Note: the PDK is modified. The flow below ran on ASAP7 with modified .lib files, in which the cells' delays, pin capacitances and power were randomly rescaled. The results are therefore not those of the original ASAP7. The other PDK files (.lef, .gds, wire RC) are unchanged.

$ cat config.mk
export PLATFORM = asap7
export DESIGN_NAME = inst_loader
export DESIGN_NICKNAME = d
export VERILOG_FILES = /design/src/rtl/inst_pkg.sv /design/src/rtl/inst_pack.sv /design/src/rtl/inst_loader.sv
export SDC_FILE = /design/constraint.sdc
export NUM_CORES = 1
export LEC_CHECK = 0
export BC_NLDM_LIB_FILES = /design/modified/asap7sc7p5t_AO_RVT_FF_nldm_211120.lib /design/modified/asap7sc7p5t_INVBUF_RVT_FF_nldm_220122.lib /design/modified/asap7sc7p5t_OA_RVT_FF_nldm_211120.lib /design/modified/asap7sc7p5t_SIMPLE_RVT_FF_nldm_211120.lib /design/modified/asap7sc7p5t_SEQ_RVT_FF_nldm_220123.lib
export BUFFER_PORTS_ARGS = -buffer_cell BUFx2_ASAP7_75t_R
export CORE_MARGIN = 1
export CORE_UTILIZATION = 55
export CORNER = BC
export DETAILED_ROUTE_END_ITERATION = 10
export GPL_ROUTABILITY_DRIVEN = 0
export GPL_TIMING_DRIVEN = 0
export MAX_ROUTING_LAYER = M5
export PLACE_DENSITY = 0.83
export SLEW_MARGIN = 10
export SYNTH_ARGS = -nofsm -noshare
export SYNTH_HDL_FRONTEND = slang
export SYNTH_SLANG_ARGS = --single-unit
export TNS_END_PERCENT = 10
$ cat constraint.sdc
# times in ps, capacitances in fF
create_clock -name clk -period 291 [get_ports clk]
set_clock_uncertainty 10 [all_clocks]
set_input_delay 29.1 -clock clk [delete_from_list [all_inputs] [get_ports clk]]
set_output_delay 29.1 -clock clk [all_outputs]
set_load 0.5 [all_outputs]
$ cat src/rtl/inst_pkg.sv
// Shared definitions for the instruction loader: address width default, instruction
// field bit positions, word width and the loader state encoding.
package inst_pkg;

    localparam int unsigned P_ADDR_DEF = 8;

    // Instruction word layout, MSB first: {imm, exw, exr, a, b, jt}
    function automatic int unsigned word_w(input int unsigned p);
        return 3 + 3 * p;
    endfunction

    function automatic int unsigned imm_pos(input int unsigned p);
        return 3 * p + 2;
    endfunction

    function automatic int unsigned exw_pos(input int unsigned p);
        return 3 * p + 1;
    endfunction

    function automatic int unsigned exr_pos(input int unsigned p);
        return 3 * p;
    endfunction

    function automatic int unsigned a_lsb(input int unsigned p);
        return 2 * p;
    endfunction

    function automatic int unsigned b_lsb(input int unsigned p);
        return p;
    endfunction

    function automatic int unsigned jt_lsb(input int unsigned p);
        return 0 * p;
    endfunction

    localparam int unsigned W_DEF = word_w(P_ADDR_DEF);

    typedef enum logic [1:0] {
        LD_IDLE  = 2'd0,
        LD_LOAD  = 2'd1,
        LD_WRITE = 2'd2,
        LD_DONE  = 2'd3
    } ld_state_e;

endpackage

$ cat src/rtl/inst_pack.sv
// Combinational instruction packer; the exact inverse of the decoder field map.
module inst_pack
    import inst_pkg::*;
#(
    parameter int unsigned P_ADDR = P_ADDR_DEF
) (
    input  logic                        imm,
    input  logic                        exw,
    input  logic                        exr,
    input  logic [P_ADDR-1:0]           a,
    input  logic [P_ADDR-1:0]           b,
    input  logic [P_ADDR-1:0]           jt,
    output logic [word_w(P_ADDR)-1:0]   word
);

    localparam int unsigned IMM_B = imm_pos(P_ADDR);
    localparam int unsigned EXW_B = exw_pos(P_ADDR);
    localparam int unsigned EXR_B = exr_pos(P_ADDR);
    localparam int unsigned A_L   = a_lsb(P_ADDR);
    localparam int unsigned B_L   = b_lsb(P_ADDR);
    localparam int unsigned JT_L  = jt_lsb(P_ADDR);

    always_comb begin
        word                  = '0;
        word[IMM_B]           = imm;
        word[EXW_B]           = exw;
        word[EXR_B]           = exr;
        word[A_L  +: P_ADDR]  = a;
        word[B_L  +: P_ADDR]  = b;
        word[JT_L +: P_ADDR]  = jt;
    end

endmodule

$ cat src/rtl/inst_loader.sv
// Program loader: accepts instruction field tuples and writes packed words to
// consecutive instruction-memory addresses starting at 0 after each start pulse.
module inst_loader
    import inst_pkg::*;
#(
    parameter int unsigned P_ADDR = P_ADDR_DEF
) (
    input  logic                        clk,
    input  logic                        rst,
    input  logic                        start,
    input  logic                        in_valid,
    output logic                        in_ready,
    input  logic                        imm,
    input  logic                        exw,
    input  logic                        exr,
    input  logic [P_ADDR-1:0]           a,
    input  logic [P_ADDR-1:0]           b,
    input  logic [P_ADDR-1:0]           jt,
    input  logic                        last,
    output logic                        mem_we,
    output logic [P_ADDR-1:0]           mem_addr,
    output logic [word_w(P_ADDR)-1:0]   mem_wdata,
    output logic                        busy,
    output logic                        done,
    output logic                        ovf,
    output logic [P_ADDR:0]             count
);

    localparam int unsigned W = word_w(P_ADDR);

    ld_state_e          state_q, state_d;
    logic [P_ADDR-1:0]  addr_q, addr_d;
    logic [P_ADDR-1:0]  maddr_q, maddr_d;
    logic [W-1:0]       wdata_q, wdata_d;
    logic               last_q, last_d;
    logic [P_ADDR:0]    count_q, count_d;
    logic               ovf_q, ovf_d;
    logic [W-1:0]       packed_word;
    logic               accept;
    logic               at_top;

    inst_pack #(
        .P_ADDR (P_ADDR)
    ) u_pack (
        .imm  (imm),
        .exw  (exw),
        .exr  (exr),
        .a    (a),
        .b    (b),
        .jt   (jt),
        .word (packed_word)
    );

    assign accept = in_valid & in_ready;
    assign at_top = (addr_q == '1);

    always_ff @(posedge clk or posedge rst) begin
        if (rst) begin
            state_q <= LD_IDLE;
        end else begin
            state_q <= state_d;
        end
    end

    always_comb begin
        state_d = state_q;
        if (start) begin
            state_d = LD_LOAD;
        end else begin
            case (state_q)
                LD_LOAD:  if (accept) state_d = LD_WRITE;
                LD_WRITE: state_d = (last_q || at_top) ? LD_DONE : LD_LOAD;
                default:  state_d = state_q;
            endcase
        end
    end

    always_comb begin
        in_ready = (state_q == LD_LOAD) && !start;
        mem_we   = (state_q == LD_WRITE);
        busy     = (state_q == LD_LOAD) || (state_q == LD_WRITE);
        done     = (state_q == LD_DONE);
        mem_addr = maddr_q;
        mem_wdata = wdata_q;
        ovf      = ovf_q;
        count    = count_q;
    end

    // start overrides the WRITE bookkeeping; mem_we of that cycle is still issued
    always_comb begin
        addr_d  = addr_q;
        maddr_d = maddr_q;
        wdata_d = wdata_q;
        last_d  = last_q;
        count_d = count_q;
        ovf_d   = ovf_q;
        if (start) begin
            addr_d  = '0;
            maddr_d = '0;
            count_d = '0;
            ovf_d   = 1'b0;
        end else if (accept) begin
            maddr_d = addr_q;
            wdata_d = packed_word;
            last_d  = last;
        end else if (state_q == LD_WRITE) begin
            count_d = count_q + (P_ADDR+1)'(1);
            if (at_top) begin
                ovf_d = !last_q;
            end else if (!last_q) begin
                addr_d = addr_q + P_ADDR'(1);
            end
        end
    end

    always_ff @(posedge clk or posedge rst) begin
        if (rst) begin
            addr_q  <= '0;
            maddr_q <= '0;
            wdata_q <= '0;
            last_q  <= 1'b0;
            count_q <= '0;
            ovf_q   <= 1'b0;
        end else begin
            addr_q  <= addr_d;
            maddr_q <= maddr_d;
            wdata_q <= wdata_d;
            last_q  <= last_d;
            count_q <= count_d;
            ovf_q   <= ovf_d;
        end
    end

endmodule

$ cat asap7_excerpts/config.mk
# Excerpt of asap7/config.mk
# A value set with ?= is a default, which the design's own settings replace.
export DONT_USE_CELLS          = *x1p*_ASAP7* *xp*_ASAP7*
export DONT_USE_CELLS          += SDF* ICG*
export PLACE_DENSITY ?= 0.60
export MIN_ROUTING_LAYER       ?= M2
export MIN_CLK_ROUTING_LAYER   ?= M4
export MAX_ROUTING_LAYER       ?= M7
$ cat asap7_excerpts/tech.lef
# Excerpt of asap7/lef/asap7_tech_1x_201209.lef
LAYER M1
  TYPE ROUTING ;
  DIRECTION VERTICAL ;
  PITCH 0.036 ;
  WIDTH 0.018 ;
END M1
LAYER M2
  TYPE ROUTING ;
  DIRECTION HORIZONTAL ;
  WIDTH 0.018 ;
  PITCH 0.045 0.036 ;
END M2
LAYER M3
  TYPE ROUTING ;
  DIRECTION VERTICAL ;
  PITCH 0.036 ;
  WIDTH 0.018 ;
END M3
LAYER M4
  TYPE ROUTING ;
  DIRECTION HORIZONTAL ;
  PITCH 0.048 ;
  WIDTH 0.024 ;
END M4
LAYER M5
  TYPE ROUTING ;
  DIRECTION VERTICAL ;
  PITCH 0.048 ;
  WIDTH 0.024 ;
END M5
LAYER M6
  TYPE ROUTING ;
  DIRECTION HORIZONTAL ;
  PITCH 0.064 ;
  WIDTH 0.032 ;
END M6
LAYER M7
  TYPE ROUTING ;
  DIRECTION VERTICAL ;
  PITCH 0.064 ;
  WIDTH 0.032 ;
  TYPE ROUTING ;
  DIRECTION VERTICAL ;
END M7
# Excerpt of asap7/lef/asap7sc7p5t_28_R_1x_220121a.lef
SITE asap7sc7p5t
  CLASS CORE ;
  SIZE 0.054 BY 0.270 ;
END asap7sc7p5t
$ cat asap7_excerpts/setRC.tcl
# Excerpt of asap7/setRC.tcl
# Resistance in kohm and capacitance in fF, per um of wire. Final timing uses extracted values instead.
set_layer_rc -layer M2 -resistance 4.62311E-02 -capacitance 1.84542E-01
set_layer_rc -layer M3 -resistance 3.63251E-02 -capacitance 1.53955E-01
set_layer_rc -layer M4 -resistance 2.03083E-02 -capacitance 1.89434E-01
set_layer_rc -layer M5 -resistance 1.93005E-02 -capacitance 1.71593E-01
set_layer_rc -layer M6 -resistance 1.18619E-02 -capacitance 1.76146E-01
set_layer_rc -layer M7 -resistance 1.25311E-02 -capacitance 1.47030E-01
set_wire_rc -signal -resistance 3.23151E-02 -capacitance 1.73323E-01
set_wire_rc -clock -resistance 5.13971E-02 -capacitance 1.44549E-01
$ cat asap7_excerpts/modified/cells.lib
/* Modified .lib (not the original ASAP7 values) */
/* An excerpt, not the whole library; the values are the modified ones that the flow read. It holds,
   for a selection of cell families, the type with the most instances after synthesis (run 1). It
   also covers part of the worst setup path after layout (run 1). Some of that path's arcs have
   their delay table, with only the index points near the path's slews and loads. The other tables
   are samples, cut to their first index points. All files have the units and conditions of the
   first. Everything else is left out. */
/* /design/modified/asap7sc7p5t_AO_RVT_FF_nldm_211120.lib (modified) */
library (asap7sc7p5t_AO_RVT_FF_nldm_211120) {
  delay_model : table_lookup;
  capacitive_load_unit (1,ff);
  leakage_power_unit : "1pW";
  time_unit : "1ps";
  voltage_unit : "1V";
  nom_voltage : 0.77;
  lu_table_template (delay_template_7x7_x1) {
    variable_1 : input_net_transition;
    variable_2 : total_output_net_capacitance;
  }
  cell (AOI21x1_ASAP7_75t_R) {
    area : 0.11664;
    leakage_power () {
      value : 88.0639;
    }
    pin (Y) {
      direction : output;
      function : "(!A1 * !B) + (!A2 * !B)";
      timing () {
        related_pin : "A1";
        timing_sense : negative_unate;
        timing_type : combinational;
        cell_rise (delay_template_7x7_x1) {
          index_1 ("5, 10");
          index_2 ("0.36, 0.72");
          values ( \
            "4.47611, 5.25328", \
            "5.18126, 6.04524" \
          );
        }
      }
    }
    pin (A1) {
      direction : input;
      capacitance : 1.61173;
    }
    pin (A2) {
      direction : input;
      capacitance : 1.4167;
    }
    pin (B) {
      direction : input;
      capacitance : 1.61411;
    }
  }
}
/* /design/modified/asap7sc7p5t_INVBUF_RVT_FF_nldm_220122.lib (modified) */
library (asap7sc7p5t_INVBUF_RVT_FF_nldm_211120) {
  lu_table_template (delay_template_7x7_x1) {
    variable_1 : input_net_transition;
    variable_2 : total_output_net_capacitance;
  }
  cell (BUFx2_ASAP7_75t_R) {
    area : 0.0729;
    pin (Y) {
      direction : output;
      function : "A";
      timing () {
        related_pin : "A";
        timing_sense : positive_unate;
        timing_type : combinational;
        cell_rise (delay_template_7x7_x1) {
          index_1 ("5, 10, 20");
          index_2 ("1.44, 2.88, 5.76, 11.52");
          values ( \
            "12.063, 14.2371, 18.0921, 25.3865", \
            "13.5125, 15.681, 19.5384, 26.8315", \
            "16.0812, 18.2362, 22.0838, 29.3758" \
          );
        }
      }
    }
    pin (A) {
      direction : input;
      capacitance : 0.611665;
    }
  }
  cell (BUFx6f_ASAP7_75t_R) {
    area : 0.1458;
    leakage_power () {
      value : 367.911;
    }
    pin (Y) {
      direction : output;
      function : "A";
    }
    pin (A) {
      direction : input;
      capacitance : 1.41315;
    }
  }
  cell (INVx1_ASAP7_75t_R) {
    area : 0.04374;
    leakage_power () {
      value : 36.5301;
    }
    pin (Y) {
      direction : output;
      function : "!A";
      timing () {
        related_pin : "A";
        timing_sense : negative_unate;
        timing_type : combinational;
        cell_rise (delay_template_7x7_x1) {
          index_1 ("5, 10");
          index_2 ("0.72, 1.44, 2.88");
          values ( \
            "4.11845, 5.68443, 8.75088", \
            "5.29046, 7.01793, 10.0706" \
          );
        }
      }
    }
    pin (A) {
      direction : input;
      capacitance : 0.731576;
    }
  }
}
/* /design/modified/asap7sc7p5t_OA_RVT_FF_nldm_211120.lib (modified) */
library (asap7sc7p5t_OA_RVT_FF_nldm_211120) {
  lu_table_template (delay_template_7x7_x1) {
    variable_1 : input_net_transition;
    variable_2 : total_output_net_capacitance;
  }
  power_lut_template (power_template_7x7_x1) {
    variable_1 : input_transition_time;
    variable_2 : total_output_net_capacitance;
  }
  cell (OA21x2_ASAP7_75t_R) {
    area : 0.10206;
    leakage_power () {
      value : 117.209;
    }
    pin (Y) {
      direction : output;
      function : "(A1 * B) + (A2 * B)";
      timing () {
        related_pin : "A1";
        timing_sense : positive_unate;
        timing_type : combinational;
        cell_rise (delay_template_7x7_x1) {
          index_1 ("5, 10, 20");
          index_2 ("1.44, 2.88");
          values ( \
            "11.0461, 12.8333", \
            "12.0782, 13.8659", \
            "14.0571, 15.8264" \
          );
        }
      }
      internal_power () {
        related_pin : "B";
        when : "(!A1 * A2)";
        rise_power (power_template_7x7_x1) {
          index_1 ("5, 10");
          index_2 ("1.44, 2.88, 5.76");
          values ( \
            "0.327228, 0.342371, 0.359246", \
            "0.318336, 0.332475, 0.350246" \
          );
        }
      }
    }
    pin (A1) {
      direction : input;
      capacitance : 0.704927;
    }
    pin (A2) {
      direction : input;
      capacitance : 0.739279;
    }
    pin (B) {
      direction : input;
      capacitance : 0.725406;
    }
  }
}
/* /design/modified/asap7sc7p5t_SIMPLE_RVT_FF_nldm_211120.lib (modified) */
library (asap7sc7p5t_SIMPLE_RVT_FF_nldm_250407) {
  lu_table_template (delay_template_7x7) {
    variable_1 : input_net_transition;
    variable_2 : total_output_net_capacitance;
  }
  power_lut_template (power_template_7x7) {
    variable_1 : input_transition_time;
    variable_2 : total_output_net_capacitance;
  }
  cell (AND3x1_ASAP7_75t_R) {
    area : 0.08748;
    cell_leakage_power : 135.413;
    leakage_power () {
      value : 135.413;
    }
    pin (Y) {
      direction : output;
      function : "(A * B * C)";
      timing () {
        related_pin : "A";
        timing_sense : positive_unate;
        timing_type : combinational;
        cell_rise (delay_template_7x7) {
          index_1 ("5, 10, 20");
          index_2 ("0.72, 1.44");
          values ( \
            "11.0637, 12.8619", \
            "11.9458, 13.7339", \
            "13.6942, 15.4917" \
          );
        }
      }
    }
    pin (A) {
      direction : input;
      capacitance : 0.888518;
    }
    pin (B) {
      direction : input;
      capacitance : 0.832928;
    }
    pin (C) {
      direction : input;
      capacitance : 0.877767;
    }
  }
  cell (NAND2x1_ASAP7_75t_R) {
    area : 0.08748;
    cell_leakage_power : 86.1669;
    leakage_power () {
      value : 86.1669;
    }
    pin (Y) {
      direction : output;
      function : "(!A) + (!B)";
      timing () {
        related_pin : "A";
        timing_sense : negative_unate;
        timing_type : combinational;
        cell_rise (delay_template_7x7) {
          index_1 ("5, 10, 20");
          index_2 ("0.72, 1.44");
          values ( \
            "7.36719, 9.26934", \
            "8.92428, 10.8378", \
            "11.6796, 13.9564" \
          );
        }
      }
      internal_power () {
        related_pin : "B";
        rise_power (power_template_7x7) {
          index_1 ("5, 10, 20");
          index_2 ("0.72, 1.44, 2.88");
          values ( \
            "0.442876, 0.484207, 0.522024", \
            "0.403929, 0.439788, 0.481497", \
            "0.39016, 0.411612, 0.440392" \
          );
        }
      }
    }
    pin (A) {
      direction : input;
      capacitance : 1.07898;
    }
    pin (B) {
      direction : input;
      capacitance : 1.08055;
    }
  }
  cell (NOR2x1_ASAP7_75t_R) {
    area : 0.08748;
    cell_leakage_power : 88.9934;
    leakage_power () {
      value : 88.9934;
    }
    pin (Y) {
      direction : output;
      function : "(!A * !B)";
      timing () {
        related_pin : "A";
        timing_sense : negative_unate;
        timing_type : combinational;
        cell_rise (delay_template_7x7) {
          index_1 ("5, 10");
          index_2 ("0.72, 1.44, 2.88");
          values ( \
            "5.97205, 7.63477, 10.8868", \
            "7.04476, 8.76055, 12.0289" \
          );
        }
      }
    }
    pin (A) {
      direction : input;
      capacitance : 0.99139;
    }
    pin (B) {
      direction : input;
      capacitance : 1.00481;
    }
  }
  cell (OR4x1_ASAP7_75t_R) {
    area : 0.10206;
    cell_leakage_power : 89.46;
    leakage_power () {
      value : 89.46;
    }
    pin (Y) {
      direction : output;
      function : "(A) + (B) + (C) + (D)";
      timing () {
        related_pin : "A";
        timing_sense : positive_unate;
        timing_type : combinational;
        cell_rise (delay_template_7x7) {
          index_1 ("5, 10");
          index_2 ("0.72, 1.44, 2.88");
          values ( \
            "5.6387, 6.80294, 8.98638", \
            "6.44437, 7.61001, 9.79983" \
          );
        }
      }
    }
    pin (A) {
      direction : input;
      capacitance : 0.867148;
    }
    pin (B) {
      direction : input;
      capacitance : 0.810011;
    }
    pin (C) {
      direction : input;
      capacitance : 0.808281;
    }
    pin (D) {
      direction : input;
      capacitance : 0.832185;
    }
  }
  cell (TIEHIx1_ASAP7_75t_R) {
    area : 0.04374;
    cell_leakage_power : 0.838901;
    leakage_power () {
      value : 0.838901;
    }
    pin (H) {
      direction : output;
      function : "1";
    }
  }
  cell (XNOR2x2_ASAP7_75t_R) {
    area : 0.16038;
    cell_leakage_power : 250.071;
    leakage_power () {
      value : 250.071;
    }
    pin (Y) {
      direction : output;
      function : "(A * B) + (!A * !B)";
    }
    pin (A) {
      direction : input;
      capacitance : 1.28787;
    }
    pin (B) {
      direction : input;
      capacitance : 1.20706;
    }
  }
  cell (XOR2x2_ASAP7_75t_R) {
    area : 0.16038;
    pin (Y) {
      direction : output;
      function : "(A * !B) + (!A * B)";
      timing () {
        related_pin : "A";
        timing_sense : non_unate;
        timing_type : combinational;
        cell_rise (delay_template_7x7) {
          index_1 ("20, 40, 80");
          index_2 ("1.44, 2.88, 5.76");
          values ( \
            "19.2883, 21.1315, 24.263", \
            "21.972, 23.8007, 26.9241", \
            "25.9085, 27.7421, 30.8659" \
          );
        }
      }
    }
    pin (A) {
      direction : input;
      capacitance : 1.18503;
    }
    pin (B) {
      direction : input;
      capacitance : 1.28727;
    }
  }
}
/* /design/modified/asap7sc7p5t_SEQ_RVT_FF_nldm_220123.lib (modified) */
library (asap7sc7p5t_SEQ_RVT_FF_nldm_220123) {
  lu_table_template (delay_template_7x7) {
    variable_1 : input_net_transition;
    variable_2 : total_output_net_capacitance;
  }
  power_lut_template (passive_power_template_7x1) {
    variable_1 : input_transition_time;
  }
  cell (DFFASRHQNx1_ASAP7_75t_R) {
    area : 0.37908;
    leakage_power () {
      value : 322.234;
    }
    pin (QN) {
      direction : output;
      function : "IQN";
      timing () {
        related_pin : "CLK";
        timing_sense : non_unate;
        timing_type : rising_edge;
        cell_rise (delay_template_7x7) {
          index_1 ("20, 40, 80, 160");
          index_2 ("1.44, 2.88");
          values ( \
            "22.8017, 25.776", \
            "24.8043, 27.7794", \
            "27.4309, 30.4041", \
            "30.8203, 33.7941" \
          );
        }
      }
    }
    pin (CLK) {
      direction : input;
      capacitance : 0.684287;
      internal_power () {
        when : "(!D * !RESETN * !SETN * !QN)";
        rise_power (passive_power_template_7x1) {
          index_1 ("5, 10");
          values ( \
            "0.39471, 0.388999" \
          );
        }
      }
    }
    pin (D) {
      direction : input;
      capacitance : 0.847863;
    }
    pin (RESETN) {
      direction : input;
      capacitance : 1.09196;
    }
    pin (SETN) {
      direction : input;
      capacitance : 1.58367;
    }
    ff (IQN,IQNN) {
      clear : "!SETN";
      clocked_on : "CLK";
      next_state : "!D";
      preset : "!RESETN";
    }
  }
}
Results with the modified .lib:
Word level (Yosys, flattened, before mapping)
Index checks and enable logic that the tools add are counted.
{"block": "op_classes", "mux": 18, "addsub": 2, "eq_ne": 8, "n_reduce_logical": 14, "bitwise_logic": 2}
{"cell": "8-bit 2-to-1 mux", "count": 7}
{"cell": "9-bit 2-to-1 mux", "count": 3}
{"cell": "9-bit by 1-bit adder with 9-bit output (second input constant)", "count": 1}
{"cell": "8-bit by 1-bit adder with 8-bit output (second input constant)", "count": 1}
{"cell": "8-bit == test (second input constant)", "count": 1}
{"cell": "2-bit 2-to-1 mux", "count": 3}
{"cell": "2-bit != test (second input constant)", "count": 3}
{"cell": "2-bit AND reduction", "count": 3}
{"cell": "2-bit nonzero test", "count": 3}
{"cell": "2-bit == test (second input constant)", "count": 2}
{"cell": "1-bit 2-to-1 mux", "count": 4}
{"cell": "2-bit one-hot mux with 2 select lines", "count": 1}
{"cell": "4-bit AND reduction", "count": 1}
{"cell": "3-bit != test (second input constant)", "count": 1}
{"cell": "3-bit AND reduction", "count": 1}
{"cell": "3-bit nonzero test", "count": 1}
{"cell": "2-bit by 1-bit == test with 1-bit output (second input constant)", "count": 1}
{"cell": "1-bit zero test", "count": 2}
{"cell": "1-bit logical OR", "count": 2}
{"cell": "1-bit bitwise AND", "count": 1}
{"cell": "1-bit logical AND", "count": 1}
{"cell": "1-bit inverter", "count": 1}
{"block": "totals", "register_bits": 56, "out_inout_bits": 49, "input_bits": 32, "word_cells": 51}

Longest topological paths before layout
Gate-level depths: netlist (run 1).
{"block": "logic_depth", "depth_word": 6, "ltp_mapped": 6, "ltp_nobuf": 4}

Hierarchy
Synthesis (run 1) repeated with hierarchy kept, for this count alone.
{"block": "hier_totals", "hier_cells": 291, "area_unflattened_um2": 41.261}
{"mod": "inst_loader", "cells_per_inst": 264, "area_per_inst_um2": 39.293, "instances": 1, "seq_area_each_um2": 21.228}
{"mod": "inst_pack", "cells_per_inst": 27, "area_per_inst_um2": 1.968, "instances": 1, "seq_area_each_um2": 0.000}

Least setup slack after synthesis (run 1)
No wires, ideal clock.
{"block": "synth_path", "path_kind": "input port to flip-flop", "from": "in start", "to": "reg wdata_q[10], in the netlist mem_wdata[10]", "path_slack_ps": 162.5, "stages": 6, "arrival_time_ps": 111.1, "path_buffers": 3, "setup_ps": 7.4, "required_time_ps": 273.6, "cell_sequence": "BUFx3 -> OR4x1 -> BUFx6f -> BUFx6f -> NAND2x1 -> OA21x2"}
{"block": "synth_via", "elab_chain_len": 4, "elab_cells_between_ends": 5, "cone_classes": "bitwise (2); reduce/logical (3)"}
{"element": "start: declaration", "line_no": "inst_loader.sv:10", "text": "input logic start,"}
{"element": "1-bit zero test", "line_no": "inst_loader.sv:79", "text": "in_ready = (state_q == LD_LOAD) && !start;"}
{"element": "1-bit logical AND", "line_no": "inst_loader.sv:79"}
{"element": "1-bit bitwise AND", "line_no": "inst_loader.sv:54", "text": "assign accept = in_valid & in_ready;"}
{"element": "2-bit AND reduction (no line) (*)"}
{"element": "end signal: assignment", "line_no": "inst_loader.sv:127", "text": "wdata_q <= wdata_d;"}
{"element": "end: declaration", "line_no": "inst_loader.sv:34", "text": "logic [W-1:0] wdata_q, wdata_d;"}
Every way passes the cells marked *; elsewhere a longest branch is shown, timed or not.
A chain may end at the register's enable or synchronous reset.

Worst setup path after layout (run 1)
{"block": "layout_path", "from": "reg state_q[1]", "to": "out busy"}
{"block": "layout_via", "elab_chain_len": 2, "elab_cells_between_ends": 3, "cone_classes": "eq/ne (2); reduce/logical (1)"}
{"element": "start: declaration", "line_no": "inst_loader.sv:31", "text": "ld_state_e state_q, state_d;"}
{"element": "start signal: assignment", "line_no": "inst_loader.sv:61", "text": "state_q <= state_d;"}
{"element": "2-bit by 1-bit == test with 1-bit output or 2-bit == test (tied branches)", "line_no": "inst_loader.sv:81", "text": "busy = (state_q == LD_LOAD) || (state_q == LD_WRITE);"}
{"element": "1-bit logical OR (*)", "line_no": "inst_loader.sv:81"}
{"element": "end: declaration", "line_no": "inst_loader.sv:23", "text": "output logic busy,"}
Marks and branches as above.

The excerpt's cells in the synthesized netlist (run 1)
{"cell": "DFFASRHQNx1", "count": 56, "total_area_um2": 21.228}
{"cell": "INVx1", "count": 55, "total_area_um2": 2.406}
{"cell": "NAND2x1", "count": 33, "total_area_um2": 2.887}
{"cell": "OA21x2", "count": 31, "total_area_um2": 3.164}
{"cell": "AND3x1", "count": 12, "total_area_um2": 1.050}
{"cell": "OR4x1", "count": 8, "total_area_um2": 0.816}
{"cell": "BUFx6f", "count": 5, "total_area_um2": 0.729}
{"cell": "NOR2x1", "count": 5, "total_area_um2": 0.437}
{"cell": "BUFx2", "count": 4, "total_area_um2": 0.292}
{"cell": "AOI21x1", "count": 3, "total_area_um2": 0.350}
{"cell": "XNOR2x2", "count": 1, "total_area_um2": 0.160}
{"cell": "XOR2x2", "count": 1, "total_area_um2": 0.160}
{"cell": "TIEHIx1", "count": 1, "total_area_um2": 0.044}
{"cell": "other types (16)", "count": 49, "total_area_um2": 5.570}
{"cell": "total", "count": 264, "total_area_um2": 39.293}

Slew, load and delay along the final worst setup path (run 1)
Extracted parasitics: loads include the wires, and delays are computed at the effective capacitance, not at the whole load.
{"block": "layout_launch", "path_kind": "flip-flop to output port", "launch_clk_at_ps": 47.3}
{"cell": "DFFASRHQNx1", "pins": "CLK->QN", "edge_in_out": "rise->rise", "wire_delay_in_ps": 0.0, "input_slew_ps": 46.3, "load_fF": 2.33, "cell_delay_ps": 27.0}
{"cell": "BUFx2", "pins": "A->Y", "edge_in_out": "rise->rise", "wire_delay_in_ps": 0.1, "input_slew_ps": 12.4, "load_fF": 9.68, "cell_delay_ps": 24.3}
{"cell": "XOR2x2", "pins": "A->Y", "edge_in_out": "rise->rise", "wire_delay_in_ps": 1.8, "input_slew_ps": 32.0, "load_fF": 0.65, "cell_delay_ps": 19.9}
{"cell": "BUFx2", "pins": "A->Y", "edge_in_out": "rise->rise", "wire_delay_in_ps": 0.0, "input_slew_ps": 4.8, "load_fF": 0.76, "cell_delay_ps": 11.0}
{"block": "layout_path_end", "arrival_time_ps": 131.5, "required_time_ps": 251.9, "path_slack_ps": 120.4}

Results with the modified .lib:
==> impl_metrics.json, run 1 <==
{
  "clk_path_buf_depth": 2,
  "rr_endpoint": "mem_wdata[17]$_DFFE_PP0P_",
  "clk_latency_ps": 47,
  "synthFlopType": "DFFASRHQNx1",
  "tritoncts": "done",
  "cts_setup_buffers": 0,
  "slew_viol_final": 0,
  "fin_crit_sh": 0.586,
  "r2r_start": "state_q[0]$_DFFE_PP0P_",
  "fillers": 340,
  "antenna_cells": 0,
  "gr-usage-all-layers": 0.126,
  "hold_buffers": 59,
  "synth_compound_area_frac": 0.176,
  "syn_area_um2": 39.3,
  "synth_cell_types": 29,
  "finalSetupViolCount": 0,
  "critPathKind": "reg2out",
  "p_sw_frac": 0.295,
  "path_clk_slew_ps": 47,
  "power.density_nw_per_um2": 15400,
  "slew_headroom": 0.694,
  "fin_crit_ps": 171,
  "p_seq_frac": 0.403,
  "hold_viol": 0,
  "rsz0062_at_grt": "false",
  "max-vdd-ir-drop_uv": 5140,
  "first_global_vias": 2961,
  "seq_area_um2": 21.2,
  "core_region_area_um2": 70.5,
  "hp-class": "in2async",
  "grt_pass1_wl_um": 1380,
  "fin_nets": 497,
  "synth_cells": 264,
  "vias": 3143,
  "synth_top_area_frac": 0.540,
  "power_frac_comb": 0.328,
  "async_reset_ff_frac": 1.00,
  "synthSimpleGateAreaFrac": 0.174,
  "place.port_buffers": 79,
  "status": "completed",
  "multi_input_area_um2": 14.1,
  "dp_cells": 461,
  "cts_buffers": 5,
  "clock.fmax_ghz": 5.86,
  "hpwl_um": 575,
  "wl_per_cell_um": 1.58,
  "rows": 31,
  "drt_iter0_markers": 91,
  "cts.sinks": 56,
  "crit_arrival_ps": 131,
  "die_area_um2": 109,
  "yosysTopAreaCell": "DFFASRHQNx1",
  "synth_comb_area_leader": "compound AO/OA/AOI/OAI gates",
  "yosysMostFrequentCell": "DFFASRHQNx1",
  "cap_violations": 0,
  "setup_slack_ps": 120,
  "p_switching_uw": 250,
  "grt_max_degree": 30,
  "yosys_warnings": 1,
  "ys_top_cells_by_count": "DFFASRHQNx1, INVx1, NAND2x1",
  "leakage_nw": 37.4,
  "rrSetupSlack_ps": 156,
  "ys_ff_latch": 56,
  "viasPerCell": 5.95,
  "drive_gt1_frac": 0.455,
  "synth_xor_area_frac": 0.00816,
  "instances_no_fill": 528,
  "antenna_left": 0,
  "yosysSeqAreaShare": 0.540,
  "hold_ws_ps": 0.552,
  "htree_levels": 2,
  "initial_core_util": 0.557,
  "clockPowerShare": 0.269,
  "avgSynthCellArea_um2": 0.149,
  "rr_worst_depth": 6,
  "start_kind": "flip-flop",
  "place_ws_ps": 155,
  "path_max_fanout": 10,
  "synth_area_leaders": "DFFASRHQNx1, OA21x2, NAND2x1",
  "p_int_uw": 597,
  "clockRootBuffer": "BUFx2",
  "wl_um": 836,
  "drcViolationCount": 0,
  "synth_adder_area_share": 0,
  "grt_overflow": 0,
  "cts_resized": 0,
  "die_w_um": 10.5,
  "endpoint_kind": "primary output",
  "die_y_um": 10.5,
  "worstPathRequired_ps": 252,
  "areaGrowthSynthToFinish_pct": 39.5,
  "tightest_slew_ps": 98.0,
  "num_io_pins": 81,
  "power_uw": 847,
  "drtPass1Iterations": 3,
  "setup_tns_ps": 0
}
registers in the layout (all words and copies together), names as in the netlist:
signal     count
mem_wdata     27
mem_addr       8
addr_q         8
state_q        2
count          9
ovf            1
last_q         1
metrics by stage:
step           utilization  cell area, µm²
2_1_floorplan            -            41.7
3_5_place_dp         0.703            49.6
4_1_cts              0.778            54.8
6_report             0.778            54.8
5_1_grt              0.778            54.8
3_3_place_gp         0.699            49.3
placed cells by master (no fill, tap or decap):
| cell | synthesis | layout |
|---|---|---|
| NOR2x1 | 5 | 5 |
| AO31x2 | 2 | 2 |
| DFFASRHQNx1 | 56 | 56 |
| INVx6 | 0 | 2 |
| AO221x1 | 1 | 1 |
| AOI21x1 | 3 | 3 |
| BUFx16f | 0 | 2 |
| INVx2 | 1 | 2 |
| INVx1 | 55 | 54 |
| BUFx4f | 1 | 1 |
| AND3x1 | 12 | 12 |
| NAND2x1 | 33 | 33 |
| OR4x1 | 8 | 8 |
| OR3x1 | 8 | 8 |
| OAI21x1 | 6 | 6 |
| OR4x2 | 1 | 1 |
| OA211x2 | 6 | 6 |
| OA21x2 | 31 | 31 |
| AND5x1 | 1 | 1 |
| BUFx6f | 5 | 5 |
| AOI211x1 | 1 | 1 |
| OR2x2 | 5 | 5 |
| XNOR2x2 | 1 | 1 |
| AO21x1 | 2 | 2 |
| BUFx2 | 4 | 147 |
| BUFx3 | 4 | 4 |
| TIEHIx1 | 1 | 56 |
| AND2x2 | 2 | 2 |
| OAI22x1 | 7 | 7 |
| XOR2x2 | 1 | 1 |
| OR5x1 | 1 | 1 |
power groups by stage:
stage / Clock, mW / Combinational, mW / Sequential [mW]
final: 0.228 / 0.278 / 0.341
after global routing: 0.236 / 0.288 / 0.344
after CTS: 0.229 / 0.276 / 0.340
after detailed placement: 0 / 0.249 / 0.348
after global placement: 0 / 0.243 / 0.348
after floorplan: 0 / 0.161 / 0.346
critical path, cell delays in order, from the launching register on:
cell and delay [ps]:
DFFASRHQNx1 27, BUFx2 24, XOR2x2 20, BUFx2 11
cells by family after synthesis:
kind of cell / Yosys count
other: 1
xor gates and xnor gates: 2
and+or+nand+nor: 76
buffers and inverters: 70
AOI/OAI and AO/OA: 59
DFF: 56
metal layers:
metal	GRT usage	vias up	routed length [µm]
M6	-	0	0
M4	0.0246	44	78
M5	0.0291	0	33
M2	0.211	1701	290
M3	0.207	211	434
M7	-	-	0
M1	-	1187	-
how the worst max path moves through the flow:
stage                                start                         to  slack (ps)  cells past startpoint
floorplan                              rst      addr_q[0]$_DFFE_PP0P_         134                      1
global placement                       rst  mem_wdata[15]$_DFFE_PP0P_         100                      2
detailed placement                in_valid  mem_wdata[15]$_DFFE_PP0P_         155                      7
CTS                 state_q[1]$_DFFE_PP0P_                       busy         122                      3
global route        state_q[1]$_DFFE_PP0P_                       busy         117                      3
finish              state_q[1]$_DFFE_PP0P_                       busy         120                      3
final cells by class:
| class | instances | share of cell area |
|---|---|---|
| flip-flops and latches | 56 | 0.387 |
| multi-input cells | 137 | 0.257 |
| repair buffers | 139 | 0.189 |
| inverters | 56 | 0.0452 |
| tie cells | 56 | 0.0447 |
| well taps | 62 | 0.0330 |
| plain buffers | 14 | 0.0271 |
| clock buffers | 6 | 0.0125 |
| clock inverters | 2 | 0.00426 |
Note: power is estimated with default switching activity, not from simulation.
==> run 2: changes to the inputs <==
--- a/config.mk
+++ b/config.mk
@@ -8,13 +8,13 @@
 export BC_NLDM_LIB_FILES = /design/modified/asap7sc7p5t_AO_RVT_FF_nldm_211120.lib /design/modified/asap7sc7p5t_INVBUF_RVT_FF_nldm_220122.lib /design/modified/asap7sc7p5t_OA_RVT_FF_nldm_211120.lib /design/modified/asap7sc7p5t_SIMPLE_RVT_FF_nldm_211120.lib /design/modified/asap7sc7p5t_SEQ_RVT_FF_nldm_220123.lib
 export BUFFER_PORTS_ARGS = -buffer_cell BUFx2_ASAP7_75t_R
 export CORE_MARGIN = 1
-export CORE_UTILIZATION = 55
+export CORE_UTILIZATION = 54
 export CORNER = BC
 export DETAILED_ROUTE_END_ITERATION = 10
 export GPL_ROUTABILITY_DRIVEN = 0
 export GPL_TIMING_DRIVEN = 0
 export MAX_ROUTING_LAYER = M5
-export PLACE_DENSITY = 0.83
+export PLACE_DENSITY = 0.82
 export SLEW_MARGIN = 10
 export SYNTH_ARGS = -nofsm -noshare
 export SYNTH_HDL_FRONTEND = slang
==> constraint.sdc (replaced) <==
# times in ps, capacitances in fF
create_clock -name clk -period 160 [get_ports clk]
set_clock_uncertainty 10 [all_clocks]
set_input_delay 16 -clock clk [delete_from_list [all_inputs] [get_ports clk]]
set_output_delay 16 -clock clk [all_outputs]
set_load 0.5 [all_outputs]
Results with the modified .lib:
==> run 2 against run 1 <==
Net effect: global-route usage is 1.6 points higher; total power is 100% higher; worst hold slack better by 6.4 ps; combinational power is 120% higher; largest cell class unchanged; largest power group unchanged.
==> impl_metrics.json, run 2 (synthesized netlist as in run 1, its figures left out) <==
{
  "hold_ws_ps": 6.94,
  "die_w_um": 10.5,
  "clockRootBuffer": "BUFx2",
  "fin_nets": 531,
  "drt_iter0_markers": 56,
  "fin_crit_sh": 0.968,
  "htree_levels": 2,
  "viasPerCell": 5.87,
  "place_ws_ps": 32.4,
  "tightest_slew_ps": 83.1,
  "hpwl_um": 583,
  "cts_buffers": 5,
  "initial_core_util": 0.554,
  "rsz0062_at_grt": "false",
  "grt_pass1_wl_um": 1540,
  "slew_headroom": 0.740,
  "place.port_buffers": 79,
  "layout_common_cells": "BUFx2, DFFASRHQNx1, TIEHIx1",
  "clk_path_buf_depth": 2,
  "fillers": 330,
  "setup_slack_ps": 5.11,
  "first_global_vias": 3251,
  "grt_max_degree": 35,
  "status": "completed",
  "final_util": 0.809,
  "finalSetupViolCount": 0,
  "tritoncts": "done",
  "critPathKind": "reg2out",
  "power.density_nw_per_um2": 29800,
  "path_clk_slew_ps": 43,
  "final_common_cell": "BUFx2",
  "vias": 3294,
  "hold_viol": 0,
  "drive_gt1_frac": 0.491,
  "power_mw": 1.71,
  "crit_arrival_ps": 129,
  "areaGrowthSynthToFinish_pct": 46.0,
  "num_io_pins": 81,
  "cts_setup_buffers": 0,
  "wl_per_cell_um": 1.70,
  "path_max_fanout": 10,
  "die_y_um": 10.5,
  "max-vdd-ir-drop_uv": 10700,
  "start_kind": "flip-flop",
  "drtPass1Iterations": 4,
  "grt_overflow": 0,
  "wl_um": 953,
  "rows": 31,
  "cts.sinks": 56,
  "largest_reg_flops": 27,
  "antenna_left": 0,
  "gr-usage-all-layers": 0.142,
  "core_region_area_um2": 71.0,
  "slew_viol_final": 0,
  "drcViolationCount": 0,
  "clock.fmax_ghz": 6.46,
  "die_area_um2": 111,
  "leakage_nw": 40.1,
  "endpoint_kind": "primary output",
  "fin_crit_ps": 155,
  "antenna_cells": 0,
  "clk_latency_ps": 45,
  "cap_violations": 0,
  "hp-class": "in2reg",
  "worstPathRequired_ps": 134
}
## run 2: cell types whose count changed in the layout (fill, tap and decap cells not counted)
cell | previous run | this run
BUFx2 | 147 | 181
INVx6 | 2 | 0
BUFx16f | 2 | 3
## run 2: power breakdown
group | switching, mW | total, mW | internal, mW
logic | 0.195 | 0.616 | 0.421
clock network | 0.210 | 0.475 | 0.265
registers | 0.0550 | 0.622 | 0.567
## run 2: worst paths after layout
path | start | end | slack (ps) | cells after the start
max | state_q[1]$_DFFE_PP0P_ | busy | 5 | 3
min | a[7] | mem_wdata[23]$_DFFE_PP0P_ | 7 | 5
max reg2reg | state_q[0]$_DFFE_PP0P_ | mem_wdata[21]$_DFFE_PP0P_ | 11 | 7
min reg2reg | addr_q[2]$_DFFE_PP0P_ | mem_addr[2]$_DFFE_PP0P_ | 11 | 1
max in group asynchronous | rst | mem_wdata[2]$_DFFE_PP0P_ | 75 | 5
min in group asynchronous | rst | count[6]$_DFFE_PP0P_ | 8 | 4
## run 2: final cells by class
class / count / area, µm² / area share
Buffer: 14 / 1.49 / 0.0259
Sequential cell: 56 / 21.2 / 0.370
Inverter: 56 / 2.48 / 0.0432
Clock buffer: 7 / 1.01 / 0.0175
Tap cell: 62 / 1.81 / 0.0315
Timing Repair Buffer: 173 / 12.9 / 0.224
Tie cell: 56 / 2.45 / 0.0427
Multi-Input combinational cell: 137 / 14.1 / 0.245
## run 2: per-layer routing
metal	vias up	track usage	wire length, µm
M6	0	-	0
M4	46	0.0261	89
M2	1769	0.221	307
M5	0	0.0321	40
M3	225	0.247	515
M7	-	-	0
M1	1254	-	-
## run 2: worst max-delay path, cell delays in order, from the launching register on
cell and delay (ps):
DFFASRHQNx1 27, BUFx2 24, XOR2x2 20, BUFx2 11
## run 2: per-stage QoR
stage / setup TNS [ps] / instance area, µm² / std cells
final: 0 / 57.4 / 561
after global routing: 0 / 57.4 / 561
after CTS: 0 / 57.3 / 560
after detailed placement: 0 / 49.6 / 461
after global placement: -833 / 49.3 / 460
after floorplan: 0 / 41.7 / 319
## run 2: timing repair
action / in CTS / in global routing
endpoints found under the hold margin: 56 / 1
hold buffers: 92 / 1
gates resized for setup: 0 / 0
